**src/rtl/key_events_pkg.sv**
```systemverilog
// Shared definitions for the key event generator: per-channel FSM states
// and the sizing rule for the hold/repeat counter.
package key_events_pkg;

    typedef enum logic [1:0] {
        IDLE    = 2'd0,
        PRESSED = 2'd1,
        REPEAT  = 2'd2
    } key_state_t;

    // The counter only ever holds values up to max(hold, repeat)-1.
    // It is kept at least one bit wide so the hold=repeat=1 case still has a legal vector.
    function automatic int cnt_width(input int hold, input int rep);
        int m;
        m = (hold > rep) ? hold : rep;
        return (m > 1) ? $clog2(m) : 1;
    endfunction

endpackage

```
**src/rtl/key_events_one.sv**
```systemverilog
// One key channel: press/release edge pulses plus a hold-then-repeat strobe.
// All outputs are registered, so each pulse appears one cycle after its sampling edge.
module key_events_one
    import key_events_pkg::*;
#(
    parameter int HOLD = 1000,
    parameter int REP  = 250,
    parameter int CW   = 10
) (
    input  logic clk,
    input  logic reset_n,
    input  logic key,
    output logic press,
    output logic key_release,
    output logic strobe,
    output logic held
);

    localparam logic [CW-1:0] HOLD_LAST = CW'(HOLD - 1);
    localparam logic [CW-1:0] REP_LAST  = CW'(REP - 1);

    key_state_t    state, state_nx;
    logic [CW-1:0] cnt, cnt_nx;
    logic          press_nx, release_nx, strobe_nx;

    always_ff @(posedge clk) begin
        if (!reset_n) begin
            state       <= IDLE;
            cnt         <= '0;
            press       <= 1'b0;
            key_release <= 1'b0;
            strobe      <= 1'b0;
            held        <= 1'b0;
        end else begin
            state       <= state_nx;
            cnt         <= cnt_nx;
            press       <= press_nx;
            key_release <= release_nx;
            strobe      <= strobe_nx;
            held        <= (state_nx == REPEAT);
        end
    end

    // A low key is checked before the terminal count, so release always beats a strobe.
    always_comb begin
        state_nx   = state;
        cnt_nx     = cnt;
        press_nx   = 1'b0;
        release_nx = 1'b0;
        strobe_nx  = 1'b0;
        case (state)
            IDLE: begin
                if (key) begin
                    state_nx  = PRESSED;
                    cnt_nx    = '0;
                    press_nx  = 1'b1;
                    strobe_nx = 1'b1;
                end
            end
            PRESSED: begin
                if (!key) begin
                    state_nx   = IDLE;
                    cnt_nx     = '0;
                    release_nx = 1'b1;
                end else if (cnt == HOLD_LAST) begin
                    state_nx  = REPEAT;
                    cnt_nx    = '0;
                    strobe_nx = 1'b1;
                end else begin
                    cnt_nx = cnt + 1'b1;
                end
            end
            REPEAT: begin
                if (!key) begin
                    state_nx   = IDLE;
                    cnt_nx     = '0;
                    release_nx = 1'b1;
                end else if (cnt == REP_LAST) begin
                    cnt_nx    = '0;
                    strobe_nx = 1'b1;
                end else begin
                    cnt_nx = cnt + 1'b1;
                end
            end
            default: begin
                state_nx = IDLE;
                cnt_nx   = '0;
            end
        endcase
    end

endmodule

```
**src/rtl/key_events.sv**
```systemverilog
// Array of independent key channels. "release" is a reserved word, so the
// release pulse port is named key_release.
module key_events
    import key_events_pkg::*;
#(
    parameter int w             = 1,
    parameter int hold_cycles   = 1000,
    parameter int repeat_cycles = 250
) (
    input  logic         clk,
    input  logic         reset_n,
    input  logic [w-1:0] key,
    output logic [w-1:0] press,
    output logic [w-1:0] key_release,
    output logic [w-1:0] strobe,
    output logic [w-1:0] held
);

    localparam int CW = cnt_width(hold_cycles, repeat_cycles);

    for (genvar i = 0; i < w; i++) begin : g_ch
        key_events_one #(
            .HOLD (hold_cycles),
            .REP  (repeat_cycles),
            .CW   (CW)
        ) u_one (
            .clk         (clk),
            .reset_n     (reset_n),
            .key         (key[i]),
            .press       (press[i]),
            .key_release (key_release[i]),
            .strobe      (strobe[i]),
            .held        (held[i])
        );
    end

endmodule

```
**config.mk**
```make
export PLATFORM = asap7
export DESIGN_NAME = key_events
export DESIGN_NICKNAME = d
export VERILOG_FILES = /design/src/rtl/key_events_pkg.sv /design/src/rtl/key_events_one.sv /design/src/rtl/key_events.sv
export SDC_FILE = /design/constraint.sdc
export NUM_CORES = 1
export LEC_CHECK = 0
export BUFFER_PORTS_ARGS = -buffer_cell BUFx2_ASAP7_75t_R
export CAP_MARGIN = 25
export CORE_AREA = 1 1 5.7 5.9
export CORNER = TC
export DETAILED_ROUTE_END_ITERATION = 16
export DIE_AREA = 0 0 6.7 6.9
export PLACE_DENSITY = 0.73
export REMOVE_ABC_BUFFERS = 1
export SYNTH_ARGS = -nofsm -noshare
export SYNTH_HDL_FRONTEND = slang
export SYNTH_SLANG_ARGS = --single-unit
```
**constraint.sdc**
```tcl
# times in ps, capacitances in fF
create_clock -name clk -period 260 [get_ports clk]
set_input_delay 78 -clock clk [delete_from_list [all_inputs] [get_ports clk]]
set_output_delay 78 -clock clk [all_outputs]
set_load 10 [all_outputs]
```
**Word level (Yosys, flattened, before mapping)**

Index checks and enable logic that the tools add are counted.

- $add $sub $neg: 1
- Eq/ne operators: 6
- Multiplexer cells: 18
- Reductions and logical operators: 4

Operator list:

| cell | count |
|---|---|
| $mux 10 | 5 |
| $pmux 10 s3 | 1 |
| $add 10x1->10 const B | 1 |
| $eq 10x10->1 const B | 1 |
| $eq 10x8->1 const B | 1 |
| $mux 2 | 4 |
| $mux 1 | 6 |
| $pmux 2 s3 | 1 |
| $eq 2x2->1 const B | 2 |
| $reduce_and 2->1 | 2 |
| $pmux 1 s3 | 1 |
| $eq 2x1->1 const B | 1 |
| $logic_not 2->1 | 1 |
| $ne 2x2->1 const B | 1 |
| $reduce_or 2->1 | 1 |

- Register bits after elaboration: 16
- Bits of input ports: 3
- Output and inout bits: 4

**Logic depth before layout (Yosys ltp)**

Gate-level depths: netlist (run 1).

- Depth after elaboration: 5
- Mapped depth: 6
- Gate-level depth less buffers: 5

**Worst setup path before layout (run 1)**

OpenSTA, ideal clock, no wires.

- Path type: flip-flop to flip-flop
- From: register g_ch[0].u_one.cnt[1]
- To: register g_ch[0].u_one.cnt[2]
- Setup time: 6.8 ps
- Data arrival time: 257.8 ps
- Slack: -4.6 ps
- Cell stages (with the launch flop): 7
- Path buffers: 1
- Cell sequence: DFFHQNx1 -> BUFx6f -> OR4x1 -> OR5x1 -> AND2x2 -> OA21x2 -> OA211x2

- Longest elaborated chain between the ends: 4
- Elaborated cells on any way between the ends: 8
- Classes of those cells: add/sub (1); eq/ne (2); mux (5)

RTL lines:

| item | line | text |
|---|---|---|
| from (decl) | key_events_one.sv:23 | `logic [CW-1:0] cnt, cnt_nx;` |
| from (signal assigned) | key_events_one.sv:36 | `cnt <= cnt_nx;` |
| $add 10x1->10 (tied with other cells) | key_events_one.sv:70, key_events_one.sv:82 |  |
| $mux 10, on equally long branches | key_events_one.sv:78, key_events_one.sv:65 |  |
| $mux 10, on equally long branches | key_events_one.sv:74, key_events_one.sv:61 |  |
| $pmux 10 s3 * | key_events_one.sv:51 | `case (state)` |

Mark *: on every way between the ends. The rest lies on a longest branch, timed or not.
A chain may end at the register's enable or synchronous reset.

**Final worst setup path (run 1)**

Same ends and word-level chain as after synthesis.

==> impl_results.rst, run 1 <==
.. list-table::
   :header-rows: 1

   * - Metric
     - Value
   * - Global router's overall resource usage
     - 0.05064
   * - Fraction of power consumed by the clock network
     - 0.313
   * - Switching power
     - 0.02907 mW
   * - 1st-iter DRT viols
     - 3
   * - Antenna-violating nets left
     - 0
   * - Worst supply voltage drop on vdd
     - 3114 uV
   * - Startpoint of the lowest-slack hold path
     - reset_n
   * - Slowest CP cell
     - DFFHQNx1
   * - Vias in the first global route
     - 780
   * - Most common library cell in the layout ignoring fill and taps
     - BUFx3
   * - Cell Int Power
     - 0.08918 mW
   * - Synthesized netlist cell count
     - 83
   * - R2R depth
     - 6
   * - Max cap viols
     - 0
   * - Reg2reg start
     - g_ch[0].u_one.cnt[1]
   * - Highest-count cells in the layout ignoring fill and taps
     - 16 x BUFx3, 15 x DFFHQNx1, 12 x INVx1
   * - Kind of end point of the critical path
     - flop
   * - Slew at the pin closest to its max-slew limit
     - 56.93 ps
   * - Via density per instance
     - 5.574
   * - Max_slew headroom
     - 0.8221
   * - Crit start category
     - flop
   * - Total count of hold-check failures in the final report
     - 0
   * - Number of inserted diodes
     - 0
   * - Net switching share of the total power
     - 0.2458
   * - Worst r2r dst
     - g_ch[0].u_one.cnt[2]
   * - GPL Wtd Cong
     - 0.4750
   * - Combinational Power Share
     - 0.102
   * - Number of placement rows
     - 17
   * - Worst skew pair latency
     - 43 ps
   * - Final-report setup violation count
     - 0
   * - Register bit count reported by yosys
     - 15
   * - WHS Endpoint
     - g_ch[0].u_one.cnt[1]
   * - DRC violations left
     - 0
   * - Die area
     - 46.23 sq um
   * - Distinct cell type count of the synthesized netlist
     - 19
   * - Critical setup path kind
     - flop to flop
   * - Power density over the cells
     - 8620 nW/um^2
   * - Quantity of I/O buffers inserted on ports
     - 6
   * - Max incr delay on CP
     - ~66 ps
   * - Proportion of synthesized chip area in sequential cells
     - 0.4076
   * - Series of cell instances along the critical path
     - BUFx3 > NAND3x1 > OR5x1 > OA211x2 > OA21x2 > OA211x2
   * - CP most frequent cell
     - OA211x2
   * - Post-synthesis area per instance
     - 0.1293 sq um
   * - Width of the die
     - 6.700 microns
   * - Outcome
     - complete, no violations
   * - Buffer cell driving the clock tree root
     - BUFx2
   * - Arrival time of data at the critical path endpoint
     - 295 ps
   * - Worst-path clk slew
     - 27 ps
   * - Post-DP HPWL
     - 133.5 microns
   * - H-tree depth reported by CTS
     - 1
   * - Largest fanout on the critical path
     - 8
   * - Maximum number of pins on one net before global-route repair
     - 9
   * - Final clock skew
     - ~3.4 ps
   * - Die span in y
     - roughly 6.9 microns
   * - FF-to-FF setup slack
     - 4 ps
   * - Number of buffers added by the clock tree synthesis step
     - 3
   * - RSZ-0062 raised after global routing
     - true
   * - Net count of the finished layout
     - 111
   * - Share of the clock period used by the worst path after layout
     - 0.9861
   * - Overall Power
     - around 0.12 mW
   * - M4 Wirelength
     - 11 microns
   * - First-pass iteration count of the detailed router
     - 3
   * - HP Class
     - primary input to flop
   * - Static Leak
     - around 14 nW
   * - DR vias
     - 786
   * - Final number of max-transition violations
     - 0
   * - Total routed wire length on the M2 layer
     - about 73 microns
   * - Area Growth Syn to Fin
     - 27.85%
   * - YS warnings
     - 1
   * - Sinks on the clock net
     - 15
   * - Shortest period the worst path allows
     - roughly 260 ps
   * - Fin Setup TNS
     - 0 ps
   * - Total global routing overflow
     - 0
   * - Sequential cell fraction of total power
     - 0.585
   * - Detailed-route wire length per cell
     - 1.262 microns
   * - Achievable frequency
     - about 3900 MHz
   * - Final WL
     - 178 microns
   * - Number of instances on the worst hold path
     - 2
   * - I/O pin cnt
     - 7
   * - Post-synthesis cell area
     - 10.73 sq um
   * - Core area
     - 21.32 sq um
   * - Share of cells above drive strength 1
     - 0.4860
   * - Bufs on Longest Clock Path
     - 2
   * - CP Launch Point
     - g_ch[0].u_one.cnt[1]
   * - Clock tree from TritonCTS
     - built
   * - Wire length of the first global-routing pass
     - between 300 and 400 microns
   * - Starting density of the core
     - 0.5034
   * - Sum of M3 wire segment lengths after detailed routing
     - roughly 90 microns
   * - Required time reported for the critical path endpoint
     - around 300 ps
## metal layers
| metal | up-vias | global-route usage | part of all wire |
|---|---|---|---|
| M3 | 25 | 0.1004 | 0.51 |
| M1 | 335 | - | - |
| M2 | 420 | 0.1141 | 0.41 |
| M6 | 0 | 0 | 0 |
| M5 | 0 | 0.01262 | 0.017 |
| M7 | - | 0 | 0 |
| M4 | 6 | 0.01983 | 0.062 |
## metrics by stage
step                        util  area [sq um]  setup WS, ps  instances  hold WS [ps]
after floorplan                -         10.50        -9.849         81         78.56
after global placement    0.6211         13.24        -7.615        136         81.65
after detailed placement  0.6211         13.24        -10.11        136         82.34
after CTS                 0.6423         13.69         2.202        141         54.37
after global routing      0.6436         13.72       -0.1360        141         52.54
final                     0.6436         13.72         3.619        141         54.62
## state kept, by name, summed over array words and instances, names as in the netlist
register                count
g_ch.u_one.cnt             10
g_ch.u_one.strobe           1
g_ch.u_one.held             1
g_ch.u_one.press            1
g_ch.u_one.state            1
g_ch.u_one.key_release      1
## power by group through the flow
stage	Clock, mW	Combinational (mW)	Sequential [mW]
floorplan	0	0.00805	0.0725
global placement	0	0.0120	0.0721
detailed placement	0	0.0121	0.0721
CTS	0.0372	0.0122	0.0692
global route	0.0398	0.0126	0.0692
finish	0.0370	0.0121	0.0692
## cells by family after synthesis
logic type,share of synthesized area
AND/OR/NAND/NOR,0.2405
AO/OA/AOI/OAI,0.2323
flip-flops,0.4076
buffers and inverters,0.07473
XOR/XNOR,0.04484
## layout make-up
class	count	area, sq um
sequential	15	4.374
timing repair buffer	22	1.910
tap	34	0.9914
clock buffer	4	0.2916
multi-input combinational	53	5.570
fill	116	7.596
inverter	13	0.5832
## critical path, delay by kind of cell, from the launching register on
family | cells | cell delay (ps)
compound gates | 3 | 106
buf+inv | 1 | 25
flops | 1 | 66
simple gates | 2 | 53
## synthesized netlist by cell type, drive strengths merged
library cell | instances | area, sq um
OR3 | 3 | 0.2624
NOR2 | 2 | 0.1750
OA21 | 7 | 0.7144
AND3 | 3 | 0.2624
XNOR2 | 1 | 0.1604
NAND3 | 1 | 0.1604
OA211 | 8 | 0.9331
OR5 | 4 | 0.4666
XOR2 | 2 | 0.3208
OAI21 | 4 | 0.4666
NAND2 | 6 | 0.5249
DFFHQN | 15 | 4.374
AO21 | 3 | 0.2624
OR4 | 2 | 0.2041
INV | 13 | 0.5686
AND2 | 6 | 0.5249
BUF | 2 | 0.2333
AOI21 | 1 | 0.1166
## timing repair
item	CTS	global route
setup buffers	1	0
endpoints found under the hold margin	0	0
pin swaps	0	5
gates resized for setup	3	2
setup endpoints to repair	2	7
hold buffers	0	0
## worst max path at each step
stage / end / slack (ps) / cells past startpoint
2_1_floorplan: g_ch[0].u_one.cnt[9] / -10 / 5
3_3_place_gp: g_ch[0].u_one.cnt[9] / -8 / 6
3_5_place_dp: g_ch[0].u_one.cnt[9] / -10 / 6
4_1_cts: g_ch[0].u_one.cnt[9] / 2 / 5
5_1_grt: g_ch[0].u_one.cnt[6] / -0.1 / 6
6_report: g_ch[0].u_one.cnt[2] / 4 / 6
Power figures use the tool's default switching activity.
==> run 2: changes to the inputs <==
Settings changed: RECOVER_POWER set to 25.
==> impl_results.rst, run 2 (synthesis gave the netlist of run 1 again) <==
.. list-table::
   :header-rows: 1

   * - Metric
     - Value
   * - Outcome
     - complete, no violations (unchanged)
   * - Sinks on the clock net
     - 15 (unchanged)
   * - DR vias
     - 791 (was 786)
   * - Power density over the cells
     - 8624 nW/um^2 (was 8620 nW/um^2)
   * - WHS Endpoint
     - g_ch[0].u_one.cnt[1] (unchanged)
   * - Flip-flop count of the largest register, all copies and words added
     - 10 (unchanged)
   * - Critical setup path kind
     - flop to flop (unchanged)
   * - I/O pin cnt
     - 7 (unchanged)
   * - Arrival time of data at the critical path endpoint
     - 295 ps (about the same)
   * - Final number of max-transition violations
     - 0 (unchanged)
   * - Width of the die
     - 6.700 microns (unchanged)
   * - Final clock skew
     - 3.392 ps (was 3.402 ps)
   * - Antenna-violating nets left
     - 0 (unchanged)
   * - Starting density of the core
     - 0.5034 (unchanged)
   * - Fin Setup TNS
     - 0 ps (unchanged)
   * - Slew at the pin closest to its max-slew limit
     - 56.93 ps (about the same)
   * - Via density per instance
     - 5.610 (was 5.574)
   * - Largest fanout on the critical path
     - 8 (unchanged)
   * - Number of placement rows
     - 17 (unchanged)
   * - Share of cells above drive strength 1
     - 0.4860 (unchanged)
   * - Reg with most FFs
     - g_ch.u_one.cnt (unchanged)
   * - FF-to-FF setup slack
     - 4 ps (about the same)
   * - Max cap viols
     - 0 (unchanged)
   * - Bufs on Longest Clock Path
     - 2 (unchanged)
   * - Kind of end point of the critical path
     - flop (unchanged)
   * - Area taken by multi-input logic gates
     - 5.570 sq um (unchanged)
   * - R2R depth
     - 6 (unchanged)
   * - Setup slack of the critical path after layout
     - 3.635 ps (was 3.619 ps)
   * - Clock tree from TritonCTS
     - built (unchanged)
   * - GR M3 Demand/Resource
     - 0.1004 (unchanged)
   * - GR Layer Usage M2
     - 0.1141 (unchanged)
   * - Total count of hold-check failures in the final report
     - 0 (unchanged)
   * - Area Growth Syn to Fin
     - 27.58% (was 27.85%)
   * - Net count of the finished layout
     - 111 (unchanged)
   * - Crit start category
     - flop (unchanged)
   * - Total global routing overflow
     - 0 (unchanged)
   * - Post-DP HPWL
     - 133.5 microns (unchanged)
   * - Post-Route Utilization
     - 0.6423 (was 0.6436)
   * - Total area of sequential cells
     - 4.374 sq um (unchanged)
   * - Vias in the first global route
     - 780 (unchanged)
   * - Die area
     - 46.23 sq um (unchanged)
   * - M4 Track Usage GR
     - 0.01983 (unchanged)
   * - Quantity of I/O buffers inserted on ports
     - 6 (unchanged)
   * - Most crowded layer after global routing
     - M2 (unchanged)
   * - Overall Power
     - 0.1181 mW (was 0.1183 mW)
   * - Max_slew headroom
     - 0.8221 (about the same)
   * - DRC violations left
     - 0 (unchanged)
   * - Number of inserted diodes
     - 0 (unchanged)
   * - Static Leak
     - 13.88 nW (was 13.96 nW)
   * - GPL Wtd Cong
     - 0.4750 (unchanged)
   * - First-pass iteration count of the detailed router
     - 3 (unchanged)
   * - Core area
     - 21.32 sq um (unchanged)
   * - RSZ-0062 raised after global routing
     - true (unchanged)
   * - Final-report setup violation count
     - 0 (unchanged)
   * - Number of instances on the worst hold path
     - 2 (unchanged)
   * - Most common library cell in the layout ignoring fill and taps
     - DFFHQNx1 (was BUFx3)
   * - Worst-path clk slew
     - 27 ps (about the same)
   * - Die span in y
     - 6.900 microns (unchanged)
   * - Detailed-route wire length per cell
     - 1.262 microns (unchanged)
   * - Startpoint of the lowest-slack hold path
     - reset_n (unchanged)
   * - Maximum number of pins on one net before global-route repair
     - 9 (unchanged)
   * - Final Hold Slack
     - 54.64 ps (was 54.62 ps)
   * - H-tree depth reported by CTS
     - 1 (unchanged)
   * - Highest-count cells in the layout ignoring fill and taps
     - 15 x DFFHQNx1, 14 x BUFx3, 12 x INVx1 (was 16 x BUFx3, 15 x DFFHQNx1, 12 x INVx1)
   * - Global router's overall resource usage
     - 0.05064 (unchanged)
   * - Final WL
     - 178 microns (unchanged)
   * - Share of the clock period used by the worst path after layout
     - 0.9860 (was 0.9861)
   * - Worst r2r dst
     - g_ch[0].u_one.cnt[2] (unchanged)
   * - Worst skew pair latency
     - 43 ps (about the same)
   * - Required time reported for the critical path endpoint
     - 299 ps (about the same)
   * - Fill cell total of the finished layout
     - 114 (was 116)
   * - Worst supply voltage drop on vdd
     - 3110 uV (was 3114 uV)
   * - Wire length of the first global-routing pass
     - 310 microns (unchanged)
   * - Reg2reg start
     - g_ch[0].u_one.cnt[1] (unchanged)
   * - Dpl ws
     - -10.11 ps (unchanged)
   * - 1st-iter DRT viols
     - 3 (unchanged)
   * - Number of buffers added by the clock tree synthesis step
     - 3 (unchanged)
   * - Achievable frequency
     - 3901 MHz (was 3900 MHz)
   * - Buffer cell driving the clock tree root
     - BUFx2 (unchanged)
   * - HP Class
     - primary input to flop (unchanged)
   * - Shortest period the worst path allows
     - 256.4 ps (about the same)
-- run 2: cell types whose count changed in the layout (fill, tap and decap cells not counted) --
| cell | delta |
|---|---|
| BUFx2 | +2 |
| BUFx3 | -2 |
-- run 2: final cells by class --
| class | instances | area share |
|---|---|---|
| Multi-Input combinational cell | 53 | 0.4068 |
| Sequential cell | 15 | 0.3195 |
| Timing Repair Buffer | 22 | 0.1374 |
| Tap cell | 34 | 0.07242 |
| Inverter | 13 | 0.04260 |
| Clock buffer | 4 | 0.02130 |
-- run 2: timing repair --
action	in CTS	in global routing
pin swaps	0	5
setup buffers	1	0
setup endpoints to repair	2	7
resized for setup	3	2
hold buffers	0	0
-- run 2: worst max-delay path, cell delays in order, from the launching register on --
cell,delay (ps)
DFFHQNx1,66
BUFx3,25
NAND3x1,8
OR5x1,45
OA211x2,36
OA21x2,35
OA211x2,35
-- run 2: report_power, final --
group / internal [mW] / switching [mW] / total, mW
logic: 0.00460 / 0.00728 / 0.0119
clock network: 0.0157 / 0.0213 / 0.0370
registers: 0.0687 / 0.000476 / 0.0692
-- run 2: worst max-delay path by stage --
| stage | startpoint | to | slack, ps |
|---|---|---|---|
| global route | g_ch[0].u_one.cnt[1] | g_ch[0].u_one.cnt[6] | -0.1 |
| floorplan | g_ch[0].u_one.cnt[0] | g_ch[0].u_one.cnt[9] | -10 |
| finish | g_ch[0].u_one.cnt[1] | g_ch[0].u_one.cnt[2] | 4 |
| CTS | g_ch[0].u_one.cnt[1] | g_ch[0].u_one.cnt[9] | 2 |
| global placement | key | g_ch[0].u_one.cnt[9] | -8 |
| detailed placement | key | g_ch[0].u_one.cnt[9] | -10 |
-- run 2: metal layers --
metal / vias up / wire length [microns]
M2: 423 / 72
M7: - / 0
M1: 335 / -
M4: 6 / 11
M5: 0 / 3
M3: 27 / 91
M6: 0 / 0
-- run 2: through the flow --
stage / instances / area, sq um
floorplan: 81 / 10.50
global placement: 136 / 13.24
detailed placement: 136 / 13.24
CTS: 141 / 13.69
global route: 141 / 13.69
finish: 141 / 13.69
